File: src/rtl/secuencia_pkg.sv
// secuencia_pkg: state encoding and helper function shared by the secuencia_* blocks.
//   S_IDLE/S_SHIFT/S_GAP/S_DONE : 2-bit state codes, wrapped in the state_e enum
//   clog2(n)                    : bits needed to hold values 0..n-1 (never less than 1)
package secuencia_pkg;

    localparam logic [1:0] S_IDLE  = 2'd0;
    localparam logic [1:0] S_SHIFT = 2'd1;
    localparam logic [1:0] S_GAP   = 2'd2;
    localparam logic [1:0] S_DONE  = 2'd3;

    typedef enum logic [1:0] {
        StIdle  = S_IDLE,
        StShift = S_SHIFT,
        StGap   = S_GAP,
        StDone  = S_DONE
    } state_e;

    function automatic int unsigned clog2(input int unsigned n);
        int unsigned r;
        r = 0;
        for (int i = 0; i < 32; i++) begin
            if ((64'd1 << i) < 64'(n)) begin
                r = i + 1;
            end
        end
        return (r == 0) ? 1 : r;
    endfunction

endpackage

File: src/rtl/secuencia_tick.sv
// secuencia_tick: DIV prescaler for the bit shifter.
//   clk_i    : clock, rising edge
//   rst_ni   : asynchronous active-low reset
//   clear_i  : restart the count (new burst loaded)
//   en_i     : count while a pattern bit is being held
//   tick_o   : one-cycle pulse on the last cycle of each bit period
module secuencia_tick
    import secuencia_pkg::*;
#(
    parameter int unsigned DIV = 1
) (
    input  logic clk_i,
    input  logic rst_ni,
    input  logic clear_i,
    input  logic en_i,
    output logic tick_o
);

    localparam int unsigned   CntW = clog2(DIV + 1);
    localparam logic [CntW-1:0] Last = CntW'(DIV - 1);

    logic [CntW-1:0] cnt_q;

    assign tick_o = en_i && !clear_i && (cnt_q == Last);

    always_ff @(posedge clk_i or negedge rst_ni) begin
        if (!rst_ni) begin
            cnt_q <= '0;
        end else if (clear_i) begin
            cnt_q <= '0;
        end else if (en_i) begin
            cnt_q <= (cnt_q == Last) ? '0 : cnt_q + CntW'(1);
        end
    end

endmodule

File: src/rtl/secuencia_generador.sv
// secuencia_generador: serial bit-sequence transmitter feeding the secuencia_* detectors.
// Shifts PATTERN out MSB-first, each bit held DIV cycles, repeated reps times per burst.
//   clk_i        : clock, rising edge
//   rst_ni       : asynchronous active-low reset, aborts any burst
//   start_i      : burst request, sampled only in idle
//   reps_i[3:0]  : repetitions per burst (0 treated as 1), latched on start
//   w_o          : serial data
//   bit_valid_o  : w_o carries a pattern bit
//   busy_o       : burst in progress
//   done_o       : one-cycle pulse after the last bit
// Build option: define SEQ_GAP_EN to insert GAP idle cycles (w_o=0, busy_o=1) between repetitions.
module secuencia_generador
    import secuencia_pkg::*;
#(
    parameter int unsigned      WIDTH   = 8,
    parameter logic [WIDTH-1:0] PATTERN = 8'b0110_1110,
    parameter int unsigned      DIV     = 1,
    parameter int unsigned      GAP     = 2
) (
    input  logic       clk_i,
    input  logic       rst_ni,
    input  logic       start_i,
    input  logic [3:0] reps_i,
    output logic       w_o,
    output logic       bit_valid_o,
    output logic       busy_o,
    output logic       done_o
);

    localparam int unsigned     BitW    = clog2(WIDTH + 1);
    localparam logic [BitW-1:0] LastBit = BitW'(WIDTH - 1);

    state_e           state_q;
    logic [WIDTH-1:0] shift_q;
    logic [BitW-1:0]  bit_q;
    logic [3:0]       rep_q;
    logic             w_q;
    logic             bit_valid_q;
    logic             busy_q;
    logic             done_q;

    logic load;
    logic bit_tick;

`ifdef SEQ_GAP_EN
    localparam int unsigned     GapW    = clog2(GAP + 1);
    localparam logic [GapW-1:0] LastGap = GapW'(GAP - 1);

    logic [GapW-1:0] gap_q;
`endif

    assign load = (state_q == StIdle) && start_i;

    secuencia_tick #(
        .DIV (DIV)
    ) u_tick (
        .clk_i   (clk_i),
        .rst_ni  (rst_ni),
        .clear_i (load),
        .en_i    (state_q == StShift),
        .tick_o  (bit_tick)
    );

    always_ff @(posedge clk_i or negedge rst_ni) begin
        if (!rst_ni) begin
            state_q     <= StIdle;
            shift_q     <= '0;
            bit_q       <= '0;
            rep_q       <= '0;
            w_q         <= 1'b0;
            bit_valid_q <= 1'b0;
            busy_q      <= 1'b0;
            done_q      <= 1'b0;
`ifdef SEQ_GAP_EN
            gap_q       <= '0;
`endif
        end else begin
            // Outputs are a registered decode of the current state, so they trail it by one
            // cycle and never see an input combinationally.
            w_q         <= (state_q == StShift) && shift_q[WIDTH-1];
            bit_valid_q <= (state_q == StShift);
            busy_q      <= (state_q == StShift) || (state_q == StGap);
            done_q      <= (state_q == StDone);

            unique case (state_q)
                StIdle: begin
                    if (start_i) begin
                        shift_q <= PATTERN;
                        rep_q   <= (reps_i == 4'd0) ? 4'd1 : reps_i;
                        bit_q   <= '0;
                        state_q <= StShift;
                    end
                end
                StShift: begin
                    if (bit_tick) begin
                        if (bit_q == LastBit) begin
                            bit_q <= '0;
                            if (rep_q > 4'd1) begin
                                // Reload so the next rep's first bit follows without a hole.
                                rep_q   <= rep_q - 4'd1;
                                shift_q <= PATTERN;
`ifdef SEQ_GAP_EN
                                gap_q   <= '0;
                                state_q <= StGap;
`endif
                            end else begin
                                state_q <= StDone;
                            end
                        end else begin
                            bit_q   <= bit_q + BitW'(1);
                            shift_q <= {shift_q[WIDTH-2:0], 1'b0};
                        end
                    end
                end
                StGap: begin
`ifdef SEQ_GAP_EN
                    if (gap_q == LastGap) begin
                        state_q <= StShift;
                    end else begin
                        gap_q <= gap_q + GapW'(1);
                    end
`else
                    state_q <= StIdle;
`endif
                end
                StDone: begin
                    state_q <= StIdle;
                end
                default: begin
                    state_q <= StIdle;
                end
            endcase
        end
    end

    assign w_o         = w_q;
    assign bit_valid_o = bit_valid_q;
    assign busy_o      = busy_q;
    assign done_o      = done_q;

endmodule
File: config.mk
export PLATFORM = asap7
export DESIGN_NAME = secuencia_generador
export DESIGN_NICKNAME = d
export VERILOG_FILES = /design/src/rtl/secuencia_pkg.sv /design/src/rtl/secuencia_tick.sv /design/src/rtl/secuencia_generador.sv
export SDC_FILE = /design/constraint.sdc
export NUM_CORES = 1
export LEC_CHECK = 0
export ABC_AREA = 1
export BUFFER_PORTS_ARGS = -buffer_cell BUFx2_ASAP7_75t_R
export CORE_ASPECT_RATIO = 1.2
export CORE_MARGIN = 3
export CORE_UTILIZATION = 45
export CORNER = BC
export CTS_BUF_LIST = BUFx4_ASAP7_75t_R BUFx8_ASAP7_75t_R
export CTS_CLUSTER_SIZE = 30
export DETAILED_ROUTE_END_ITERATION = 16
export PLACE_DENSITY = 0.64
export SLEW_MARGIN = 20
export SYNTH_ARGS = -nofsm -noshare
export SYNTH_HDL_FRONTEND = slang
export SYNTH_SLANG_ARGS = --single-unit
File: constraint.sdc
# times in ps, capacitances in fF
create_clock -name clk_i -period 190 [get_ports clk_i]
set_clock_uncertainty 15 [all_clocks]
set_input_delay 0 -clock clk_i [delete_from_list [all_inputs] [get_ports clk_i]]
set_output_delay 0 -clock clk_i [all_outputs]
set_load 0.5 [all_outputs]
==> results.txt, run 1 <==
* Detail Placement HPWL: 211 um
* CTS Buffer Depth: 2
- The worst register-to-register path begins at state_q[0]$_DFFE_PN0P_.
* Floorplan die area: ~140 um2
- CP Max Fanout: 5
* Number of antenna repair diodes: 0
- Worst hold slack after final layout: 5.84 ps
* Setup slack of the most critical reg-to-reg path: approximately 9 ps
- After synthesis the netlist holds a flip-flop and latch count of 21.
* CTS Buf Count: 3
- Part of the Yosys area used for sequential elements: between 40 and 50%
- Cell count after synthesis: 109
- Post-placement cell count: ~190
- Slew Viols, Final: 0
- At the worst endpoint, the arrival time is between 150 and 200 ps.
- The filler cells instantiated in the layout total between 200 and 250.
- Areal power density over the cells: between 40000 and 50000 nW/um2
- Gates resized during post-CTS repair numbered 0.
* Die outline height: between 10 and 15 um
- Final weighted congestion in routability-driven placement: between 0.4 and 0.5
- The core region is about 34 um2.
* Leading cell types by count after synthesis: 21 x DFFASRHQNx1_ASAP7_75t_R, 17 x INVx1_ASAP7_75t_R, 12 x OAI21x1_ASAP7_75t_R, 11 x AOI21x1_ASAP7_75t_R, 8 x NOR2x1_ASAP7_75t_R
- TritonCTS built the clock tree.
* Number of global-route vias before repair: around 990
- After synthesis, the largest family of logic cells by area is compound AO/OA/AOI/OAI gates.
- Among all cell types in the netlist, the one instantiated most often is DFFASRHQNx1_ASAP7_75t_R.
* Post-detailed-route wirelength per cell: between 1 and 1.5 um
* Final wirelength: roughly 280 um
- Setup repair after global routing left no endpoint under its margin.
- The worst setup path is of the reg2reg kind.
* Syn Std Cell Area: approximately 16 um2
* Standard-cell row count: 23
- At the later pin of the worst-skew pair, clock insertion delay measures ~40 ps.
- Across the VDD grid, the largest voltage drop is around 25 mV.
* Area growth syn-to-layout: 30.8%
- Critical Path Start Type: flip-flop
- Yosys warnings: 1
- Summing the areas of all and, or, nand and nor instances in the mapped netlist gives 16.1% of the synthesized area.
* Clock net sink count: 21
- Entering global routing, the biggest net connects 22 pins.
- The first routing iteration left 9 violations.
- Per report_power, the combinational group accounts for between 50 and 60% of the total.
- Of the post-synthesis cell area, the dominant cell type holds 48.7%.
- The root buffer cell chosen for the clock tree is BUFx4_ASAP7_75t_R.
* Post-synthesis async set-or-reset flop share: 100%
* Total routing resource utilization after global routing: 2.42%
* Dominant cells by area after synthesis: DFFASRHQNx1_ASAP7_75t_R 49%, OAI21x1_ASAP7_75t_R 8.6%, AOI21x1_ASAP7_75t_R 7.9%, INVx1_ASAP7_75t_R 4.5%, NOR2x1_ASAP7_75t_R 4.3%
- R2R depth: 7
* Critical Path End Type: flip-flop
- Parity-gate share of the synthesized area counting xor and xnor cells: just under 4%
- Switching fraction of total power: between 40 and 50%
- Number of antenna-violating nets in the routed design: 0
- For the finished layout, the period the worst path requires is around 180 ps.
- Maximum achievable frequency: approximately 5.5 GHz
- M3 wire length: 137 um
- In the finished design, the share of the clock period the worst path needs comes to between 90% and 100%.
- Adder-Cell Fraction of Synth Area: 0%
- Cells with a size suffix above 1 make up approximately a third of the layout.
* Hold Vio Cnt, Final: 0
- Along the worst hold path, the cell count comes to 6.
- Area fraction in compound gates after synthesis: 21.9%
- The first global-routing pass estimated around 460 um of wire.
- Reported net switching power: about 0.00047 W
- Worst hold start: start_i
- The worst register-to-register path ends at rep_q[2]$_DFFE_PN0P_.
- Final net count: between 150 and 200
- Among all flip-flop cells after synthesis, the most frequent one is DFFASRHQNx1_ASAP7_75t_R.
- For the pin with the worst max-slew slack, the measured transition is roughly 67 ps.
* Die Width: about 12 um
- Max-cap violations in this run came to 0.
* Worst min path class: in2reg
- Clock-pin slew was measured on the worst setup and hold paths at 17 ps.
- For this block, wires on M2 add up to between 100 and 150 um.
- At the end of the flow the core is filled with cells to 63.1%.
* Outcome: finished, final reports clean
* Count of input and output buffers: 10
- Average cell area after synthesis: ~0.15 um2
- The final route contains 1057 vias.
* Number of setup violations in the final report: 0
- Total DRC errors in the routed layout: 0
* Int Pwr: just under 0.0006 W
- The path with the worst hold slack has its endpoint at state_q[0]$_DFFE_PN0P_.
- The netlist uses 23 different library cells.
* Total global routing overflow: 0
- After detailed routing, the number of vias per cell comes to ~5.0.
- For this configuration, the core starts out at a cell density of between 40% and 50%.
* Standby leakage power: 9.96 nW
- Setup TNS Final: 0 ps
- Part of the power in the clock network: roughly a tenth
- The first detailed-routing pass took 2 iterations.
- Top Ports: 11
- The routed design uses ~25 um of M4 wire.
* Seq pwr share: roughly a third
* PnR Total Power: roughly 0.0011 W
- WP data required: approximately 200 ps
* H-tree depth reported by CTS: 1
* Cell type contributing the most total cell area after synthesis: DFFASRHQNx1_ASAP7_75t_R
- For this run, the number of standard cells in the final layout without fillers is around 210.
- Headroom to the max-slew limit came out at around 79%.
==> sequential cells by signal, summed over array words and instances (netlist names) <==
signal	flops
bit_q	4
w_o	1
state_q	2
busy_o	1
shift_q	7
bit_valid_o	1
done_o	1
rep_q	4
==> layout by cell type, fill, tap and decap left out, types with 6 or more instances in the layout <==
master	n
BUFx2_ASAP7_75t_R	31
DFFASRHQNx1_ASAP7_75t_R	21
TIEHIx1_ASAP7_75t_R	21
INVx1_ASAP7_75t_R	17
OAI21x1_ASAP7_75t_R	12
AOI21x1_ASAP7_75t_R	11
NOR2x1_ASAP7_75t_R	8
AND3x1_ASAP7_75t_R	6
BUFx3_ASAP7_75t_R	6
==> cells by family after synthesis <==
group,Yosys count
compound gates,31
flops,21
buf+inv,26
other cells,1
simple gates,26
xor+xnor,4
==> per-stage QoR <==
| step | setup WS, ps | instance area, um2 |
|---|---|---|
| after floorplan | 16.1 | 17.2 |
| after global placement | 16.1 | 19.3 |
| after detailed placement | 15.9 | 19.3 |
| after CTS | 2.48 | 21.3 |
| after global routing | 2.38 | 21.4 |
| final | 8.74 | 21.4 |
==> worst max-delay path by stage <==
stage	startpoint	to	cells after the start
finish	state_q[0]$_DFFE_PN0P_	rep_q[2]$_DFFE_PN0P_	7
global route	state_q[0]$_DFFE_PN0P_	rep_q[1]$_DFFE_PN0P_	7
CTS	state_q[0]$_DFFE_PN0P_	rep_q[1]$_DFFE_PN0P_	7
detailed placement	state_q[0]$_DFFE_PN0P_	rep_q[0]$_DFFE_PN0P_	6
global placement	bit_q[1]$_DFFE_PN0P_	shift_q[6]$_DFFE_PN0P_	6
floorplan	bit_q[0]$_DFFE_PN0P_	shift_q[2]$_DFFE_PN0P_	6
==> critical path: stages (launching register included) <==
cell	delay, ps
DFFASRHQNx1_ASAP7_75t_R	53
INVx1_ASAP7_75t_R	16
NAND2x1_ASAP7_75t_R	15
OAI21x1_ASAP7_75t_R	19
INVx3_ASAP7_75t_R	10
NAND2x2_ASAP7_75t_R	13
OAI21x1_ASAP7_75t_R	11
BUFx2_ASAP7_75t_R	14
==> area by class of cell <==
cell class                 instances  area, um2  area share [%]
timing repair buffer              37       2.78            13.0
tap                               46       1.34            6.28
clock buffer                       4      0.408            1.91
multi-input combinational         61       6.85            32.1
inverter                          22       1.11            5.18
sequential                        21       7.96            37.2
tie                               21      0.919            4.30
==> layer usage <==
layer	GRT usage, %	part of all wire [%]	vias up
M1	-	-	433
M2	5.04	38	579
M3	4.69	49	38
M4	1.00	9.0	7
M5	1.05	3.9	0
M6	0	0	0
M7	0	0	-
==> power groups by stage <==
stage,combinational (W),clock [W],sequential (W)
2_1_floorplan,0.000534,0,0.000331
3_3_place_gp,0.000582,0,0.000346
3_5_place_dp,0.000587,0,0.000346
4_1_cts,0.000620,0.000103,0.000342
5_1_grt,0.000655,0.000107,0.000344
6_report,0.000621,0.000101,0.000339
==> timing repair <==
item / CTS / global route
endpoints found under the hold margin: 33 / 0
endpoints found under the setup margin: 0 / 2
hold buffers: 21 / 0
setup buffers: 0 / 1
Note: power is estimated with default switching activity, not from simulation.
==> run 2, diff against run 1 <==
PLACE_DENSITY = 0.77   (was 0.64)
SKIP_CTS_REPAIR_TIMING = 1   (was default)
==> run 2 against run 1 <==
The flow now finishes with violations (hold timing). Maximum frequency rose by 0.66%. Power fell by 2.0%. Sequential share of layout area rose by 0.62 points. Sequential power barely moved. Register-to-register slack barely moved. Final area fell by 1.6%. Flip-flop and latch count did not move. Die area did not move. Count of clock-buffer cells in the layout fell by 1. Via count rose by 1.6%. Largest cell class unchanged. Highest routed layer unchanged.
==> results.txt, run 2 (synthesis results as in run 1) <==
* Outcome: finished, violations left
- The checks that failed: hold timing.
- Clock tree from TritonCTS: built
- STA puts the critical path data arrival time at around 190 ps.
- Most used cells in the layout excluding fill and tap cells: 28 x BUFx2_ASAP7_75t_R, 21 x DFFASRHQNx1_ASAP7_75t_R, 21 x TIEHIx1_ASAP7_75t_R
- Int Pwr: roughly 0.00057 W
* Slew Viols, Final: 0
- The largest individual stage delay along the critical path comes from the cell DFFASRHQNx1_ASAP7_75t_R.
* Count of vias placed by the detailed router: roughly 1100
* Areal power density over the cells: between 40000 and 50000 nW/um2
* Total routing resource utilization after global routing: between 2 and 2.5%
- The initialized floorplan defines 23 standard-cell rows.
- Of all nets on the critical path, the largest fanout is 5.
- In the final layout, the registers with the most flip-flops are shift_q x7, bit_q x4, rep_q x4.
* Worst vdd rail ir drop: about 27 mV
* Number of setup violations in the final report: 0
- Post-detailed-route wirelength per cell: between 1 and 1.5 um
- Combinational cells account for 58.4% of the total power.
- Standard cell core area: 33.9 um2
- For this design the top-level I/O count stands at 11.
- H-tree depth reported by CTS: 1
- Setup repair after global routing missed its margin: false
- The detail route stage leaves a number of antenna-violating nets equal to 0.
* Floorplan die area: between 100 and 150 um2
- Area growth syn-to-layout: 28.6%
- Clock net sink count: 21
* Count of buffer and inverter cells on the critical path: 2
* Largest net degree at the start of global routing: 22
- Critical Path Start Type: flip-flop
- Ratio of cells with drive above 1 in the final layout: 33.3%
- Maximum achievable frequency: between 5 and 6 GHz
- Worst slew pin tran: 65.4 ps
- The first global-routing pass estimated about 460 um of wire.
- Walking the worst path, the cells encountered are INVx1 > NAND2x1 > NOR2x1 > AOI21x1 > BUFx3 > OAI21x1.
* Ratio of routed vias to standard cells: about 5.2
- Crit Path Category: reg2reg
- Total DRC errors in the routed layout: 0
* Count of TritonRoute iterations in the first routing pass: 4
- For this run, the slowest stage of the critical path takes roughly 60 ps.
- The cell sitting at the root of the clock tree is a BUFx4_ASAP7_75t_R.
- M3 wire length: between 150 and 200 um
- Final net count: between 150 and 200
- shift_q holds more flip-flops than any other register.
* Largest register FFs: 7
- Net switching is around 45% of the power.
* Worst min path class: in2reg
* Part of the power in the clock network: slightly below 9%
- The final critical path takes up between 90% and 100% of the cycle.
* Reported net switching power: about 0.00047 W
- The detailed router put a total of 98 um of wire on M2.
- Max-cap viol count: 0
- The final layout contains routed wiring with a total length of approximately 290 um.
* Die outline height: approximately 13 um
- Setup TNS Final: 0 ps
* Die Width: ~12 um
- WP data required: around 200 ps
- Subtracting the final worst setup slack from the clock period gives about 180 ps.
* Number of global-route vias before repair: around 1000
- Standby leakage power: ~9.7 nW
- CTS Buf Count: 3
* Max_slew headroom: approximately 80%
- CTS clk-pin slew, worst paths: approximately 18 ps
* Count of input and output buffers: 10
- Hold Vio Cnt, Final: 1
- PnR Total Power: roughly 0.0010 W
- The total overflow left after global routing is 0.
- Seq pwr share: about a third
* Total M4 wirelength after detailed routing: between 15 and 20 um
- Top delay family on crit path: flip-flops
- The setup check on the worst reg-to-reg path leaves a slack of roughly 10 ps.
- Number of antenna repair diodes: 0
- DRC violation total after the first TritonRoute iteration: 2
- Final weighted congestion in routability-driven placement: 0.453
- Clock insertion delay at the later pin of the skew report: 39 ps
- The clock passes through at most 2 buffers.
- The initial utilization of the core area, before any placement, comes to between 40% and 50%.
- Measured on the finished design, the core utilization comes to 62.1%.
- Leaving out fill and tap cells, the most frequent cell in the layout is BUFx2_ASAP7_75t_R.
* Worst hold slack after final layout: -0.910 ps
- STA classifies the critical path endpoint as a flip-flop.
- Detail Placement HPWL: between 200 and 250 um
-- run 2: routing by layer --
layer / vias up / global-route usage (%) / share of wire (%)
M1: 425 / - / -
M2: 594 / 4.57 / 34
M3: 46 / 4.95 / 55
M4: 9 / 0.730 / 6.6
M5: 0 / 1.19 / 4.5
M6: 0 / 0 / 0
M7: - / 0 / 0
-- run 2: power groups by stage --
stage                     combinational (W)  clock [W]  sequential (W)
after CTS                          0.000593  0.0000927        0.000343
after global placement             0.000580          0        0.000345
after global routing               0.000635  0.0000979        0.000346
final                              0.000607  0.0000915        0.000342
after floorplan                    0.000534          0        0.000331
after detailed placement           0.000590          0        0.000348
-- run 2: cell type report --
class	instances	area [um2]
fill	184	12.8
sequential	21	7.96
multi-input combinational	61	6.85
timing repair buffer	33	2.48
tap	46	1.34
inverter	22	1.11
tie	21	0.919
clock buffer	3	0.306
clock inverter	1	0.0583
-- run 2: worst paths after layout --
check | endpoint | from | cells past startpoint
worst max-delay path | shift_q[4]$_DFFE_PN0P_ | state_q[0]$_DFFE_PN0P_ | 6
worst min-delay path | rep_q[3]$_DFFE_PN0P_ | reps_i[3] | 7
worst max register to register | shift_q[4]$_DFFE_PN0P_ | state_q[0]$_DFFE_PN0P_ | 6
worst min register to register | shift_q[1]$_DFFE_PN0P_ | shift_q[1]$_DFFE_PN0P_ | 1
max in group asynchronous | rep_q[3]$_DFFE_PN0P_ | rst_ni | 6
min in group asynchronous | bit_q[2]$_DFFE_PN0P_ | rst_ni | 6
-- run 2: worst reg2reg max path, stage delays in order, from the launching register on --
cell,delay (ps)
DFFASRHQNx1_ASAP7_75t_R,60
INVx1_ASAP7_75t_R,22
NAND2x1_ASAP7_75t_R,14
NOR2x1_ASAP7_75t_R,13
AOI21x1_ASAP7_75t_R,15
BUFx3_ASAP7_75t_R,19
OAI21x1_ASAP7_75t_R,10
-- run 2: per-stage QoR --
| stage | setup slack (ps) | area [um2] | hold slack, ps | std cells |
|---|---|---|---|---|
| after floorplan | 16.1 | 17.2 | -31.9 | 129 |
| after global placement | 15.6 | 19.3 | -4.67 | 186 |
| after detailed placement | 13.1 | 19.3 | -4.57 | 186 |
| after CTS | 10.1 | 19.7 | -46.6 | 190 |
| after global routing | 5.40 | 21.0 | 1.31 | 208 |
| final | 9.93 | 21.0 | -0.910 | 208 |
==> run 3, diff against run 2 <==
==> constraint.sdc (replaced) <==
# times in ps, capacitances in fF
create_clock -name clk_i -period 190 [get_ports clk_i]
set_clock_uncertainty 15 [all_clocks]
set_input_delay 19 -clock clk_i [delete_from_list [all_inputs] [get_ports clk_i]]
set_output_delay 19 -clock clk_i [all_outputs]
set_load 0.5 [all_outputs]
==> run 3 against run 2 <==
The flow still finishes with violations (hold timing). Flip-flop and latch count stayed put. Largest power group unchanged. Critical endpoint unchanged. Via count is 4.7% lower. Highest routed layer unchanged. Maximum frequency increased by 0.24%. Largest cell class unchanged. Register-to-register slack barely moved. Power decreased by 1.0%. Count of clock-buffer cells in the layout stayed put. Non-clock buffer count decreased by 11. Final cell count down 5.3%. Worst setup slack gained 0.43 ps. Utilization fell by 2.4 points.
==> results.txt, run 3 (synthesis results as in run 1) <==
* Final net count: around 160
* Area growth syn-to-layout: 23.7%
- Clock tree synthesis selected as its root buffer the cell BUFx4_ASAP7_75t_R.
- Clock tree from TritonCTS: built
* Number of antenna repair diodes: 0
* Final weighted congestion in routability-driven placement: roughly 0.45
- After legalization and detailed placement, the total HPWL measured between 200 and 250 um.
- Initial Util: between 40% and 50%
- For the pin with the worst max-slew slack, the measured transition is ~65 ps.
- 11 I/O pins were placed.
- The first global-routing pass estimated roughly 460 um of wire.
- After the first detailed-routing iteration, the DRC count stood at 1.
- In the finished design, the share of the clock period the worst path needs comes to a little over nine tenths.
- Counting I/O delays and the setup requirement, the final critical path takes between 150 and 200 ps.
- The endpoint identified for the worst register-to-register timing path is shift_q[4]$_DFFE_PN0P_.
- The finished layout holds 197 standard cells, fillers aside.
- Ratio of routed vias to standard cells: approximately 5.2
* Post-detailed-route wirelength per cell: ~1.4 um
- Worst vdd rail ir drop: 26.8 mV
- The worst setup path is launched from a flip-flop.
- Final wirelength: between 200 and 300 um
- Setup repair after global routing missed its margin: false
- Global routing M4 resource utilization: less than 1%
- Standard cell core area: roughly 34 um2
- Count of input and output buffers: 10
- After floorplanning, the core was divided into 23 placement rows.
- Summed over all failing endpoints, the final setup total negative slack is 0 ps.
- The register with the most flip-flops in the layout has 7 of them.
- In this run the static leakage power is between 9 and 10 nW.
- CTS Buffer Depth: 2
- The worst hold path terminates at rep_q[1]$_DFFE_PN0P_.
- Die outline height: between 10 and 15 um
- shift_q holds more flip-flops than any other register.
- Endpoint arrival time on the critical path: around 190 ps
- Most used cells in the layout excluding fill and tap cells: 21 x DFFASRHQNx1_ASAP7_75t_R, 21 x TIEHIx1_ASAP7_75t_R, 17 x INVx1_ASAP7_75t_R, 17 x BUFx2_ASAP7_75t_R, 12 x OAI21x1_ASAP7_75t_R
* Hold Vio Cnt, Final: 1
- Detailed routing inserted a total of between 1000 and 1500 vias.
- Setup violations remaining at the end of the flow were counted as 0.
* Most used routing layer: M3
- After clock tree synthesis, the clock-pin slew on the worst setup and hold paths is about 17 ps.
* Total routing resource utilization after global routing: under 10%
- Measured along the x axis, the die boundary spans about 12 um.
- For this run, design rule violations remaining after detail routing come to 0.
* Clock net sink count: 21
- The total count of max-transition violations in the final report was 0.
- Cells fill between 50% and 60% of the core in the end.
* Launching point of the worst reg2reg path: state_q[0]$_DFFE_PN0P_
- Max-cap violations in this run came to 0.
* Worst hold slack after final layout: -0.975 ps
* Number of antenna-violating nets in the routed design: 0
- The number of placed instances, taps included, is roughly 190.
- Final-layout fill cell count: 185
- Across all register-to-register paths, the minimum setup slack is slightly above 10 ps.
- In this run the tightest slew margin relative to its limit is 79.7%.
- The later pin in the worst-skew pair is clocked with a latency of 39 ps.
* Count of cells along the worst hold path: 5
- In this run the worst path has a maximum fanout of 5.
- For this run, global-route usage on M2 was measured as 4.57%.
* Maximum achievable frequency: 5.57 GHz
- Largest registers: shift_q x7, bit_q x4, rep_q x4
- Floorplan die area: 145 um2
* Violations in the final reports: hold timing
- Count of TritonRoute iterations in the first routing pass: 3
- Sequential cell area: approximately 8 um2
- CTS Buf Count: 3
* Worst min path class: in2reg
- In the global route stage, M3 resource usage came out at 4.95%.
- Power spread over the standard cell area amounts to around 50000 nW/um2.
- WP data required: roughly 200 ps
* Area of combinational cells with multiple inputs: roughly 6.9 um2
- The number of global-route vias before repair came to about 1000.
- Crit Path Category: reg2reg
- The worst hold path begins at reps_i[1].
- H-tree depth reported by CTS: 1
- Ratio of cells with drive above 1 in the final layout: between 20% and 30%
- Total global routing overflow: 0
- R2R depth: 6
- Largest net degree at the start of global routing: 22
* Outcome: finished, violations left
- PnR Total Power: 0.00103 W
- Critical Path End Type: flip-flop
## run 3: changes by cell type in the layout (fill, tap and decap cells not counted)
cell | previous run | this run
BUFx2_ASAP7_75t_R | 28 | 17
## run 3: final cells by class
cell class / instances / share of cell area, %
repair buffers: 22 / 8.29
flip-flops and latches: 21 / 39.4
tie cells: 21 / 4.54
clock inverters: 1 / 0.288
inverters: 22 / 5.48
clock buffers: 3 / 1.51
well taps: 46 / 6.63
multi-input cells: 61 / 33.9
## run 3: stage by stage
step	instance area (um2)	hold WS [ps]	setup WS, ps
6_report	20.2	-0.975	10.4
5_1_grt	20.2	0.781	5.37
4_1_cts	19.7	-27.6	10.1
3_5_place_dp	19.3	14.4	13.1
2_1_floorplan	17.2	-12.9	16.1
3_3_place_gp	19.3	14.3	15.6
## run 3: worst max path at each step
stage	endpoint	start	slack (ps)	depth (start not counted)
2_1_floorplan	shift_q[2]$_DFFE_PN0P_	bit_q[0]$_DFFE_PN0P_	16	6
3_3_place_gp	shift_q[1]$_DFFE_PN0P_	state_q[0]$_DFFE_PN0P_	16	6
6_report	shift_q[4]$_DFFE_PN0P_	state_q[0]$_DFFE_PN0P_	10	6
3_5_place_dp	shift_q[4]$_DFFE_PN0P_	state_q[0]$_DFFE_PN0P_	13	6
4_1_cts	shift_q[4]$_DFFE_PN0P_	state_q[0]$_DFFE_PN0P_	10	6
5_1_grt	shift_q[4]$_DFFE_PN0P_	state_q[0]$_DFFE_PN0P_	5	6
## run 3: where the power goes
group | switching (W) | internal, W
sequential | 0.0000778 | 0.000264
combinational | 0.000339 | 0.000258
clock | 0.0000509 | 0.0000398
## run 3: layer usage
layer	routed length (um)	up-vias	share of wire, %
M6	0	0	0
M1	-	403	-
M4	13	11	4.8
M2	99	578	37
M3	140	31	52
M5	17	0	6.3
M7	0	-	0
## run 3: worst max-delay path, stage by stage (launching register included)
cell and delay [ps]:
DFFASRHQNx1_ASAP7_75t_R 60, INVx1_ASAP7_75t_R 21, NAND2x1_ASAP7_75t_R 13, NOR2x1_ASAP7_75t_R 13, AOI21x1_ASAP7_75t_R 14, BUFx3_ASAP7_75t_R 19, OAI21x1_ASAP7_75t_R 9
